## src/rtl/exmem_pkg.sv

```systemverilog
// Shared EX/MEM definitions: default field widths and the packed control-field
// layout used by this stage, the MEM stage and the hazard unit.
package exmem_pkg;

  localparam int DATA_W_DEF = 32;
  localparam int REG_AW_DEF = 5;
  localparam int MW_W_DEF   = 2;
  localparam int MR_W_DEF   = 3;

  // Control fields travel MSB-first in this order everywhere in the pipeline.
  typedef struct packed {
    logic                memtoreg;
    logic                regwrite;
    logic [MW_W_DEF-1:0] memwrite;
    logic [MR_W_DEF-1:0] memread;
  } exmem_ctrl_t;

  localparam int CTRL_W_DEF = $bits(exmem_ctrl_t);

  // Total payload width: control fields, address, store data, destination.
  function automatic int payload_w(input int dw, input int aw, input int mw, input int mr);
    return 2 + mw + mr + 2 * dw + aw;
  endfunction

endpackage

```

## src/rtl/pipe_skid_reg.sv

```systemverilog
// Generic two-entry skid buffer: a head register that drives the output and a
// skid register that absorbs one transfer while the consumer stalls. The
// upstream ready is registered so no combinational path crosses the stage.
module pipe_skid_reg #(
  parameter int PAYLOAD_W = 8
) (
  input  logic                 clk,
  input  logic                 rst,
  input  logic                 i_flush,
  input  logic                 i_valid,
  output logic                 o_ready,
  input  logic [PAYLOAD_W-1:0] i_data,
  output logic                 o_valid,
  input  logic                 i_ready,
  output logic [PAYLOAD_W-1:0] o_data
);

  logic                 r_head_vld;
  logic                 r_skid_vld;
  logic                 r_in_ready;
  logic [PAYLOAD_W-1:0] r_head;
  logic [PAYLOAD_W-1:0] r_skid;

  logic w_accept;
  logic w_head_free;

  assign w_accept    = i_valid & r_in_ready;
  // Head can take a new entry when it is empty or being consumed this cycle.
  assign w_head_free = ~r_head_vld | i_ready;

  // Head/skid update; skid only fills while head is stalled, so it is never
  // valid with an empty head and order is preserved by draining skid first.
  always_ff @(posedge clk or posedge rst) begin
    if (rst) begin
      r_head_vld <= 1'b0;
      r_skid_vld <= 1'b0;
      r_in_ready <= 1'b0;
      r_head     <= '0;
      r_skid     <= '0;
    end else if (i_flush) begin
      r_head_vld <= 1'b0;
      r_skid_vld <= 1'b0;
      r_in_ready <= 1'b1;
    end else if (w_head_free) begin
      if (r_skid_vld) begin
        r_head     <= r_skid;
        r_head_vld <= 1'b1;
        r_skid_vld <= 1'b0;
      end else begin
        r_head_vld <= w_accept;
        if (w_accept) begin
          r_head <= i_data;
        end
      end
      r_in_ready <= 1'b1;
    end else if (w_accept) begin
      r_skid     <= i_data;
      r_skid_vld <= 1'b1;
      r_in_ready <= 1'b0;
    end
  end

  assign o_ready = r_in_ready;
  assign o_valid = r_head_vld;
  assign o_data  = r_head;

endmodule

```

## src/rtl/exmem_skid_stage.sv

```systemverilog
// EX/MEM pipeline register with skid buffering and forwarding outputs for the
// hazard unit. Control fields are forced to zero on bubbles so MEM never acts
// on stale controls.
module exmem_skid_stage
  import exmem_pkg::*;
#(
  parameter int DATA_W = DATA_W_DEF,
  parameter int REG_AW = REG_AW_DEF,
  parameter int MW_W   = MW_W_DEF,
  parameter int MR_W   = MR_W_DEF
) (
  input  logic              clk,
  input  logic              rst,
  input  logic              in_valid,
  output logic              in_ready,
  input  logic              flush,
  input  logic              in_memtoreg,
  input  logic              in_regwrite,
  input  logic [MW_W-1:0]   in_memwrite,
  input  logic [MR_W-1:0]   in_memread,
  input  logic [DATA_W-1:0] in_addr,
  input  logic [DATA_W-1:0] in_wdata,
  input  logic [REG_AW-1:0] in_dst,
  output logic              out_valid,
  input  logic              out_ready,
  output logic              out_memtoreg,
  output logic              out_regwrite,
  output logic [MW_W-1:0]   out_memwrite,
  output logic [MR_W-1:0]   out_memread,
  output logic [DATA_W-1:0] out_addr,
  output logic [DATA_W-1:0] out_wdata,
  output logic [REG_AW-1:0] out_dst,
  output logic              fwd_valid,
  output logic [REG_AW-1:0] fwd_dst,
  output logic [DATA_W-1:0] fwd_data,
  output logic              fwd_is_load
);

  localparam int PAYLOAD_W = payload_w(DATA_W, REG_AW, MW_W, MR_W);

  logic [PAYLOAD_W-1:0] w_in_pl;
  logic [PAYLOAD_W-1:0] w_out_pl;
  logic                 w_head_vld;
  logic                 w_memtoreg;
  logic                 w_regwrite;
  logic [MW_W-1:0]      w_memwrite;
  logic [MR_W-1:0]      w_memread;

  // Payload packs control fields first, in the shared control-field order.
  assign w_in_pl = {in_memtoreg, in_regwrite, in_memwrite, in_memread,
                    in_addr, in_wdata, in_dst};

  pipe_skid_reg #(
    .PAYLOAD_W(PAYLOAD_W)
  ) u_skid (
    .clk    (clk),
    .rst    (rst),
    .i_flush(flush),
    .i_valid(in_valid),
    .o_ready(in_ready),
    .i_data (w_in_pl),
    .o_valid(w_head_vld),
    .i_ready(out_ready),
    .o_data (w_out_pl)
  );

  assign {w_memtoreg, w_regwrite, w_memwrite, w_memread,
          out_addr, out_wdata, out_dst} = w_out_pl;

  assign out_valid    = w_head_vld;
  assign out_memtoreg = w_head_vld & w_memtoreg;
  assign out_regwrite = w_head_vld & w_regwrite;
  assign out_memwrite = {MW_W{w_head_vld}} & w_memwrite;
  assign out_memread  = {MR_W{w_head_vld}} & w_memread;

  // Register 0 is hardwired, so writes to it never forward.
  assign fwd_valid   = out_regwrite & (out_dst != '0);
  assign fwd_dst     = out_dst;
  assign fwd_data    = out_addr;
  assign fwd_is_load = fwd_valid & out_memtoreg;

endmodule

```

## config.mk

```make
export PLATFORM = asap7
export DESIGN_NAME = exmem_skid_stage
export DESIGN_NICKNAME = d
export VERILOG_FILES = /design/src/rtl/exmem_pkg.sv /design/src/rtl/pipe_skid_reg.sv /design/src/rtl/exmem_skid_stage.sv
export SDC_FILE = /design/constraint.sdc
export NUM_CORES = 1
export LEC_CHECK = 0
export CELL_PAD_IN_SITES_DETAIL_PLACEMENT = 0
export CELL_PAD_IN_SITES_GLOBAL_PLACEMENT = 1
export CORE_UTILIZATION = 40
export CORNER = BC
export DETAILED_ROUTE_END_ITERATION = 16
export DONT_BUFFER_PORTS = 1
export GPL_ROUTABILITY_DRIVEN = 0
export PLACE_DENSITY_LB_ADDON = 0.1
export SKIP_LAST_GASP = 1
export SLEW_MARGIN = 20
export SYNTH_ARGS = -nofsm -noshare
export SYNTH_HDL_FRONTEND = slang
export SYNTH_SLANG_ARGS = --single-unit
```

## constraint.sdc

```tcl
# times in ps, capacitances in fF
create_clock -name clk -period 350 [get_ports clk]
set_input_delay 87.5 -clock clk [delete_from_list [all_inputs] [get_ports clk]]
set_output_delay 87.5 -clock clk [all_outputs]
set_load 10 [all_outputs]
```

* Yosys cells after proc, flatten, opt, wreduce, memory -nomap -nowiden
Index checks and enable logic that the tools add are counted.
Widths: inputs -> output; s select.
** Word-level totals
- Bits of input ports :: 81
- Output and inout port bits :: 117
- Word-level logic and storage cells :: 33
- Bits in registers :: 155
** Operators by class
- Bitwise logic cells :: 11
- Muxes and demuxes :: 11
- Reductions and logical operators :: 6
** Operators by type and width (number)
- $mux 76 :: 2
- $mux 1 :: 9
- $reduce_and 3->1 :: 2
- $and 1x1->1 :: 5
- $reduce_bool 5->1 :: 1
- $reduce_bool 2->1 :: 2
- $and 3x3->3 :: 1
- $not 1->1 :: 3
- $reduce_bool 3->1 :: 1
- $and 2x2->2 :: 1
- $or 1x1->1 :: 1

* Logic depth before layout (Yosys ltp)
Gate-level depths: netlist of the first run.
- Word-level depth :: 4
- Mapped depth :: 8
- Mapped depth without buffers :: 4

* Cells and area by module
A second synthesis of the first run with hierarchy kept.
** Second synthesis, totals
- Cells, all modules :: 807
- Area, all modules :: 116.144 µm²
** By module, submodules not included
- pipe_skid_reg :: seq. area each 58.757 µm², area an instance 112.470 µm², instances 1, cells an instance 760
- exmem_skid_stage :: seq. area each 0.000 µm², area an instance 3.674 µm², instances 1, cells an instance 47

* Worst setup path after synthesis of the first run
No wires, ideal clock.
- Path type :: input-to-reg
- Start :: input port flush
- End :: register u_skid.r_skid[54]
- Path buffers :: 3
- Arrival time :: 211.6 ps
- Stages on the path :: 7
- Slack :: 123.8 ps
- Required time :: 335.4 ps
- Setup time :: 14.6 ps
- Cells stage by stage :: OR3x1 -> OR3x1 -> BUFx6f -> BUFx6f -> BUFx12f -> NAND2x1 -> OA21x2
** On the way
- Cells in the longest elaborated chain, start to end :: 2
** Ends and longest elaborated chain
- from (decl) :: RTL line exmem_skid_stage.sv:16 : input logic flush,
- $not 1->1 (no source line)
- $reduce_and 3->1 (no source line)
- to (signal assigned) :: RTL line pipe_skid_reg.sv:57 : r_skid <= i_data;
- to (decl) :: RTL line pipe_skid_reg.sv:22 : logic [PAYLOAD_W-1:0] r_skid;
No other way between the ends.
A chain may end at the register's enable or synchronous reset.

* Worst setup path in the final report of the first run
- Start :: register u_skid.r_head_vld, in the netlist u_skid.o_valid
- End :: output port fwd_is_load
** On the way
- Cells in the longest elaborated chain, start to end :: 3
- Elaborated cells between the ends (all ways) :: 4
- Those cells by class :: 4 x bitwise
** Ends and longest elaborated chain
- from (decl) :: RTL line pipe_skid_reg.sv:18 : logic r_head_vld;
- from (signal assigned) :: RTL line pipe_skid_reg.sv:50 : r_head_vld <= w_accept;
- $and 1x1->1 :: RTL line exmem_skid_stage.sv:72 : assign out_regwrite = w_head_vld & w_regwrite;
- $and 1x1->1 :: RTL line exmem_skid_stage.sv:77 : assign fwd_valid = out_regwrite & (out_dst != '0);
- $and 1x1->1 * :: RTL line exmem_skid_stage.sv:80 : assign fwd_is_load = fwd_valid & out_memtoreg;
- to (decl) :: RTL line exmem_skid_stage.sv:36 : output logic fwd_is_load
Every way passes the cells marked *; elsewhere a longest branch is shown, timed or not.

==> flow_metrics.tcl, run 1 <==
set metrics [dict create \
    netlist.area_leader.share_pct 48.6 \
    grt_use_total_pct 7.98 \
    crit_arrival_ps 229 \
    seq_area_frac_synth_pct 48.6 \
    synthCells 872 \
    dieWidth_um 19.4 \
    pwr-share-comb_pct 31.4 \
    p_leak_nw 60.0 \
    synth-seq-cells 155 \
    numCtsBuffers 17 \
    dpl.hpwl_mm 1.59 \
    relSlewSlack_pct 59.4 \
    p_int_mw 1.33 \
    slew_violations 0 \
    hold_slack_ps 25.6 \
    clkPwrFrac_pct 26.9 \
    insertion_delay_ps 63 \
    drt-total-wl_mm 2.40 \
    drt_pass1_iterations 4 \
    setup-tns-final_ps 0 \
    wl_per_cell_um 2.31 \
    cap_violations 0 \
    cts_tree "done" \
    die_h_um 19.4 \
    min_period_ps 317 \
    pwr-share-seq_pct 41.7 \
    worst_pin_slew_ps 130 \
    worst-endpoint-required_ps 263 \
    cts.clk_slew.worst_paths_ps 15 \
    setup.worst_path.class "reg -> out" \
    final_core_util_pct 42.2 \
    vdd_ir_drop_max_mv 3.55 \
    synth_area_um2 121 \
    grt_max_degree 79 \
    syn_area_per_cell_um2 0.139 \
    syn_to_final_growth_pct 4.62 \
    power_density_nw_per_um2 17700 \
    p_switching_mw 0.913 \
    grt_overflow 0 \
    vias 7231 \
    clock_path_buffers 2 \
    htreeDepth 4 \
    dieArea_um2 375 \
    start_kind "flop" \
    hold_path.class "in -> reg" \
    final_cell_mix "DFFASRHQNx1 (155), TIEHIx1 (155), NOR2x1 (84)" \
    synth_area_leaders "DFFASRHQNx1 (49%), BUFx2 (8.9%), OAI21x1 (7.4%), OA21x2 (6.5%), OR4x1 (6.4%)" \
    cts_sinks 155 \
    hold_violations 0 \
    std_cell_rows 64 \
    portBuffers 0 \
    p_sw_share_pct 40.7 \
    ios 198 \
    synth-warning-count 1 \
    diodes 0 \
    finalClockSkew_ps 3.80 \
    period_share_pct 90.5 \
    ant_nets 0 \
    vias_per_cell 6.96 \
    holdBufCountCts 0 \
    cts-root-buf "BUFx4" \
    fin_nets 979 \
    drc 0 \
    first_iter_violations 136 \
    path_max_fanout 6 \
    fmax_mhz 3160 \
    synthDistinctLibCells 18 \
    synth_area_leader_cell "DFFASRHQNx1" \
    grt_pass1_vias 6837 \
    cts-resized-gates 0 \
    end_kind "output pin" \
    start_util_pct 40.3 \
    status "complete, no violations" \
    post-cts-setup-buffer-count 0 \
    grt_setup_unrepaired "no" \
    setup_viol_count_final 0 \
    core_um2 300 \
    drive_gt1_share_pct 23.1 \
    grt_pass1_wl_mm 3.72 \
]
==> layer usage <==
layer  routed length [um]  GRT usage, %
M7                      0             0
M6                      0             0
M2                    964          18.5
M3                   1030          14.3
M5                    153          3.26
M4                    251          3.64
==> critical path, stage by stage (launching register included) <==
cell         delay (ps)
DFFASRHQNx1          63
BUFx3                29
OR3x1                24
OR2x2                18
INVx1                30
==> state kept, by name (all words and copies together) (netlist names) <==
register           count
u_skid.o_data         76
u_skid.r_skid         76
u_skid.r_skid_vld      1
u_skid.o_ready         1
u_skid.o_valid         1
==> area by class of cell <==
type / count / area, um2
Sequential cell: 155 / 58.8
Tie cell: 155 / 6.78
Clock buffer: 20 / 3.79
Multi-Input combinational cell: 474 / 46.1
Tap cell: 128 / 3.73
Clock inverter: 12 / 1.28
Fill cell: 1509 / 173
Inverter: 77 / 3.44
Timing Repair Buffer: 18 / 2.51
==> metrics by stage <==
| stage | instance area, um2 | setup slack, ps | power (mW) | instances |
|---|---|---|---|---|
| global placement | 121 | 75.6 | 1.65 | 1007 |
| detailed placement | 121 | 73.3 | 1.65 | 1007 |
| CTS | 126 | 30.6 | 2.26 | 1039 |
| global route | 126 | 24.9 | 2.31 | 1039 |
| finish | 126 | 33.2 | 2.24 | 1039 |
| floorplan | 128 | 122 | 1.71 | 1026 |
==> power by group through the flow <==
stage,clock network [mW],registers (mW),logic (mW)
2_1_floorplan,0,0.933,0.773
3_3_place_gp,0,0.945,0.702
3_5_place_dp,0,0.948,0.706
4_1_cts,0.614,0.935,0.708
5_1_grt,0.633,0.944,0.730
6_report,0.602,0.934,0.705
==> Yosys cell counts <==
| master | instances |
|---|---|
| AND2x2 | 76 |
| AND5x1 | 1 |
| AO21x1 | 2 |
| BUFx12f | 1 |
| BUFx2 | 147 |
| BUFx3 | 14 |
| BUFx6f | 3 |
| DFFASRHQNx1 | 155 |
| INVx1 | 76 |
| INVx2 | 1 |
| NAND2x1 | 76 |
| NOR2x1 | 85 |
| OA21x2 | 77 |
| OAI21x1 | 77 |
| OR2x2 | 1 |
| OR3x1 | 3 |
| OR4x1 | 76 |
| TIEHIx1 | 1 |
==> kinds of logic (layout without fill, tap and decap cells) <==
group / after synthesis / count (layout) / share of synthesized area (%)
simple gates: 318 / 318 / 24.0
buf+inv: 242 / 127 / 13.3
other cells: 1 / 155 / 0.0362
flops: 155 / 155 / 48.6
compound gates: 156 / 156 / 14.1
==> worst paths after layout <==
check | to | start | cells past startpoint | slack [ps]
min in group asynchronous | u_skid.r_skid[26] | rst | 1 | 33
setup / recovery | fwd_is_load | u_skid.o_valid | 4 | 33
max in group asynchronous | u_skid.o_data[19] | rst | 2 | 228
hold reg to reg | u_skid.o_data[44] | u_skid.o_data[44] | 1 | 38
hold / removal | u_skid.r_skid[4] | in_dst[4] | 1 | 26
setup reg to reg | u_skid.o_data[44] | u_skid.o_valid | 6 | 74
Power figures use the tool's default switching activity.
==> run 2: changes to the inputs <==
- CORE_UTILIZATION: 40 -> 45
- SYNTH_HIERARCHICAL: default -> 1
- SYNTH_MINIMUM_KEEP_SIZE: default -> 0
- clock period: 350 -> 280 ps (I/O delays scaled with it)
==> flow_metrics.tcl, run 2 <==
set metrics [dict create \
    status "complete, no violations" \
    pre_cts_slack_ps 37.7 \
    seq_area_frac_synth_pct 50.6 \
    wl_m2_um 921 \
    end_kind "output pin" \
    synth-warning-count 33 \
    synth_area_um2 116 \
    grt_overflow 0 \
    synth_area_leader_cell "DFFASRHQNx1" \
    dieArea_um2 326 \
    setup.worst_path.class "reg -> out" \
    slew_violations 0 \
    placed_cells 1011 \
    synth_common_cells "DFFASRHQNx1 (155), AND2x2 (83), INVx1 (82)" \
    synth_xor_area_share_pct 0 \
    hold_path.class "in -> reg" \
    vias 7295 \
    grt_use_total_pct 8.77 \
    wl_per_cell_um 2.25 \
    min_period_ps 269 \
    diodes 0 \
    grt_pass1_wl_mm 3.67 \
    worst_slack_ps 10.8 \
    wl_m4_um 232 \
    synth-seq-cells 155 \
    insertion_delay_ps 62 \
    ios 198 \
    regArea_um2 58.8 \
    start_kind "flop" \
    r2r_setup_slack_ps 46 \
    fin_nets 993 \
    p_leak_nw 61.1 \
    fillCellCount 1348 \
    numCtsBuffers 17 \
    dieWidth_um 18.1 \
    startpoint "u_skid/o_valid" \
    p_total_mw 2.83 \
    finalClockSkew_ps 3.85 \
    multiInputGateArea_um2 46.2 \
    worst-endpoint-required_ps 210 \
    htreeDepth 4 \
    final_cell_mix "DFFASRHQNx1 (155), TIEHIx1 (155), AND2x2 (83)" \
    setup.worst_path.end "fwd_is_load" \
    synth_area_leaders "DFFASRHQNx1 (51%), OAI21x1 (7.7%), OA21x2 (6.8%), OR4x1 (6.7%), AND2x2 (6.3%)" \
    netlist.area_leader.share_pct 50.6 \
    worst_pin_slew_ps 140 \
    crit_chain "INVx1, AND2x4, AND3x2" \
    grt_setup_unrepaired "no" \
    route.m3.wl_mm 1.03 \
    std_cell_rows 59 \
    cts-root-buf "BUFx4" \
    vias_per_cell 7.01 \
    synthFlopType "DFFASRHQNx1" \
    synthCells 807 \
    crit_arrival_ps 199 \
    grt_pass1_vias 6919 \
    cts-resized-gates 0 \
    relSlewSlack_pct 56.4 \
    vdd_ir_drop_max_mv 6.58 \
    slowest_stage "DFFASRHQNx1" \
    drt-total-wl_mm 2.34 \
    setup_viol_count_final 0 \
    fmax_mhz 3710 \
    synthDistinctLibCells 19 \
    synth_compound_area_share_pct 14.7 \
    die_h_um 18.1 \
    first_iter_violations 142 \
    drc 0 \
    layout.cells.non_filler 1041 \
    setup-tns-final_ps 0 \
    syn_area_per_cell_um2 0.144 \
    period_share_pct 96.2 \
    max_stage_delay_ps 48 \
    synth_most_common_cell "DFFASRHQNx1" \
    cts_sinks 155 \
    cts_tree "done" \
    reg2reg_to "u_skid/r_skid[36]" \
    r2r_cells 5 \
    post-cts-setup-buffer-count 0 \
    drt_pass1_iterations 2 \
    r2r-start "u_skid/o_valid" \
    synth-adder-area-share_pct 0 \
    grt_max_degree 79 \
    cap_violations 0 \
    power_density_nw_per_um2 22300 \
    ys_async_sr_fraction_pct 100 \
    dpl.hpwl_mm 1.57 \
    cts.clk_slew.worst_paths_ps 15 \
    drive_gt1_share_pct 24.3 \
    core_um2 255 \
    yosys.area_share.simple_pct 25.0 \
    start_util_pct 45.5 \
    ant_nets 0 \
    clock_path_buffers 2 \
    path_max_fanout 7 \
    portBuffers 0 \
    synth_comb_area_leader "simple AND/OR/NAND/NOR gates" \
    syn_to_final_growth_pct 9.28 \
    hold_violations 0 \
    holdBufCountCts 0 \
]
[run 2: cell count changes in the layout (fill, tap and decap cells not counted), sizes merged, moves of 3 or more]
cell,change
INV,+3
BUF,+10
AND2,+8
NOR2,-7
[run 2: per-stage QoR]
step | utilization (%) | cell area [um2] | hold slack (ps)
4_1_cts | 49.7 | 127 | 7.25
3_5_place_dp | 47.8 | 122 | 38.2
2_1_floorplan | - | 123 | 36.9
5_1_grt | 49.7 | 127 | 5.04
6_report | 49.7 | 127 | 8.59
3_3_place_gp | 47.8 | 122 | 37.8
[run 2: critical path: cells and delay by family (launching register included)]
family                 cells  cell delay (ps)
buffers and inverters      1               24
DFF                        1               48
and+or+nand+nor            2               63
[run 2: worst min-delay path by stage]
stage / start / to / slack, ps / cells after the start
2_1_floorplan: u_skid/o_data[50] / u_skid/o_data[50] / 37 / 1
5_1_grt: in_addr[30] / u_skid/r_skid[67] / 5 / 1
3_5_place_dp: u_skid/o_data[25] / u_skid/o_data[25] / 38 / 1
4_1_cts: in_addr[30] / u_skid/r_skid[67] / 7 / 1
3_3_place_gp: u_skid/o_data[51] / u_skid/o_data[51] / 38 / 1
6_report: in_addr[30] / u_skid/r_skid[67] / 9 / 1
[run 2: metal layers]
layer  global-route usage (%)  share of wire (%)  up-vias
M7                          0                  0        -
M6                          0                  0        0
M5                       3.64                6.7        0
M4                       3.63                9.9      149
M3                       15.8                 44      433
M2                       20.7                 39     4092
M1                          -                  -     2621
[run 2: cells by family (layout without fill, tap and decap cells)]
family | after synthesis | in the layout
compound gates | 156 | 156
buf+inv | 177 | 139
other cells | 1 | 155
simple gates | 318 | 318
flops | 155 | 155
[run 2: final cells by class]
type	instances	area share, %
clock buffers	21	3.26
inverters	82	2.87
tie cells	155	5.34
well taps	118	2.71
multi-input cells	474	36.4
flip-flops and latches	155	46.3
clock inverters	9	0.597
repair buffers	27	2.55
[run 2: report_power, final]
part	leakage (nW)	internal, mW	switching [mW]	total (mW)
combinational	38.1	0.256	0.641	0.897
sequential	18.6	1.01	0.150	1.16
clock	4.49	0.431	0.336	0.767
==> run 3: changes to the inputs <==
- CORE_UTILIZATION: 45 -> 50
- clock period: 280 -> 300 ps (I/O delays scaled with it)
==> flow_metrics.tcl, run 3 (synthesis gave the netlist of run 2 again) <==
set metrics [dict create \
    setup-tns-final_ps 0 \
    first_iter_violations 127 \
    grt_overflow 0 \
    slowest_stage "DFFASRHQNx1" \
    route.m3.wl_mm 1.01 \
    wl_per_cell_um 2.17 \
    drive_gt1_share_pct 24.4 \
    start_kind "flop" \
    hold_path.class "in -> async" \
    cts_tree "done" \
    numCtsBuffers 17 \
    grt_pass1_vias 6881 \
    vias_per_cell 7.04 \
    drt-total-wl_mm 2.25 \
    r2r_cells 5 \
    p_leak_nw 61.0 \
    final_cell_area_um2 127 \
    power_density_nw_per_um2 20800 \
    cts-root-buf "BUFx4" \
    dieArea_um2 297 \
    post-cts-setup-buffer-count 0 \
    cp.buffers_inverters 1 \
    holdBufCountCts 0 \
    grt_pass1_wl_mm 3.56 \
    insertion_delay_ps 63 \
    ant_nets 0 \
    vias 7299 \
    fin_nets 994 \
    vdd_ir_drop_max_mv 5.59 \
    syn_to_final_growth_pct 9.34 \
    period_share_pct 86.9 \
    crit_arrival_ps 186 \
    clock_path_buffers 2 \
    drc 0 \
    die_h_um 17.2 \
    core_um2 229 \
    wl_m4_um 215 \
    start_util_pct 50.6 \
    final_cell_mix "DFFASRHQNx1 (155), TIEHIx1 (155), AND2x2 (83)" \
    path_depth 3 \
    fmax_mhz 3830 \
    crit_chain "INVx1, OR5x1, AND2x2" \
    grt_setup_unrepaired "no" \
    wl_m2_um 856 \
    slew_violations 0 \
    worst-endpoint-required_ps 225 \
    setup.worst_path.class "reg -> out" \
    finalClockSkew_ps 4.35 \
    hold_violations 0 \
    end_kind "output pin" \
    status "complete, no violations" \
    diodes 0 \
    grt_use_total_pct 9.23 \
    dpl.hpwl_mm 1.53 \
    cap_violations 0 \
    setup_viol_count_final 0 \
    max_stage_delay_ps 46 \
    portBuffers 0 \
    ios 198 \
    placed_cell_area_um2 122 \
    relSlewSlack_pct 59.2 \
    path_delay_family "simple AND/OR/NAND/NOR gates" \
    path_max_fanout 2 \
    cts_sinks 155 \
    grt_max_degree 51 \
    cts.clk_slew.worst_paths_ps 13 \
    worst_pin_slew_ps 130 \
    dieWidth_um 17.2 \
    std_cell_rows 56 \
    cts-resized-gates 0 \
    htreeDepth 4 \
    drt_pass1_iterations 4 \
    min_period_ps 261 \
]
==> run 3: report_power, final <==
part,internal [mW],total (mW),switching [mW]
Combinational,0.239,0.835,0.597
Sequential,0.945,1.08,0.139
Clock,0.398,0.724,0.326
==> run 3: area by class of cell <==
class,count,area [um2]
tie,155,6.78
fill,1236,102
timing repair buffer,28,3.15
clock inverter,11,1.22
multi-input combinational,474,46.2
tap,112,3.27
inverter,82,3.65
clock buffer,20,4.01
sequential,155,58.8
==> run 3: worst paths after layout <==
kind / endpoint / slack, ps / start
min in group clk: u_skid/r_skid[67] / 13 / in_addr[30]
min reg2reg: u_skid/o_data[43] / 38 / u_skid/o_data[43]
max in group asynchronous: u_skid/r_skid[36] / 210 / rst
max reg2reg: u_skid/r_skid[3] / 67 / u_skid/o_valid
max: fwd_valid / 39 / u_skid/o_data[4]
min: u_skid/r_skid[14] / 12 / rst
==> run 3: metrics by stage <==
stage	total power [mW]	hold WS, ps	setup slack [ps]	cells	util (%)
finish	2.64	12.4	39.2	1037	55.4
global route	2.71	8.42	32.7	1037	55.4
CTS	2.66	11.6	37.6	1037	55.4
detailed placement	1.94	38.1	43.9	1006	53.1
global placement	1.93	37.8	45.7	1006	53.1
floorplan	1.92	36.9	71.4	961	-
==> run 3: layer usage <==
layer	GRT usage (%)	share of wire [%]	vias to the layer above
M3	16.9	45	390
M2	20.5	38	4113
M6	0	0	0
M7	0	0	-
M1	-	-	2624
M5	4.60	7.7	0
M4	3.93	9.5	172
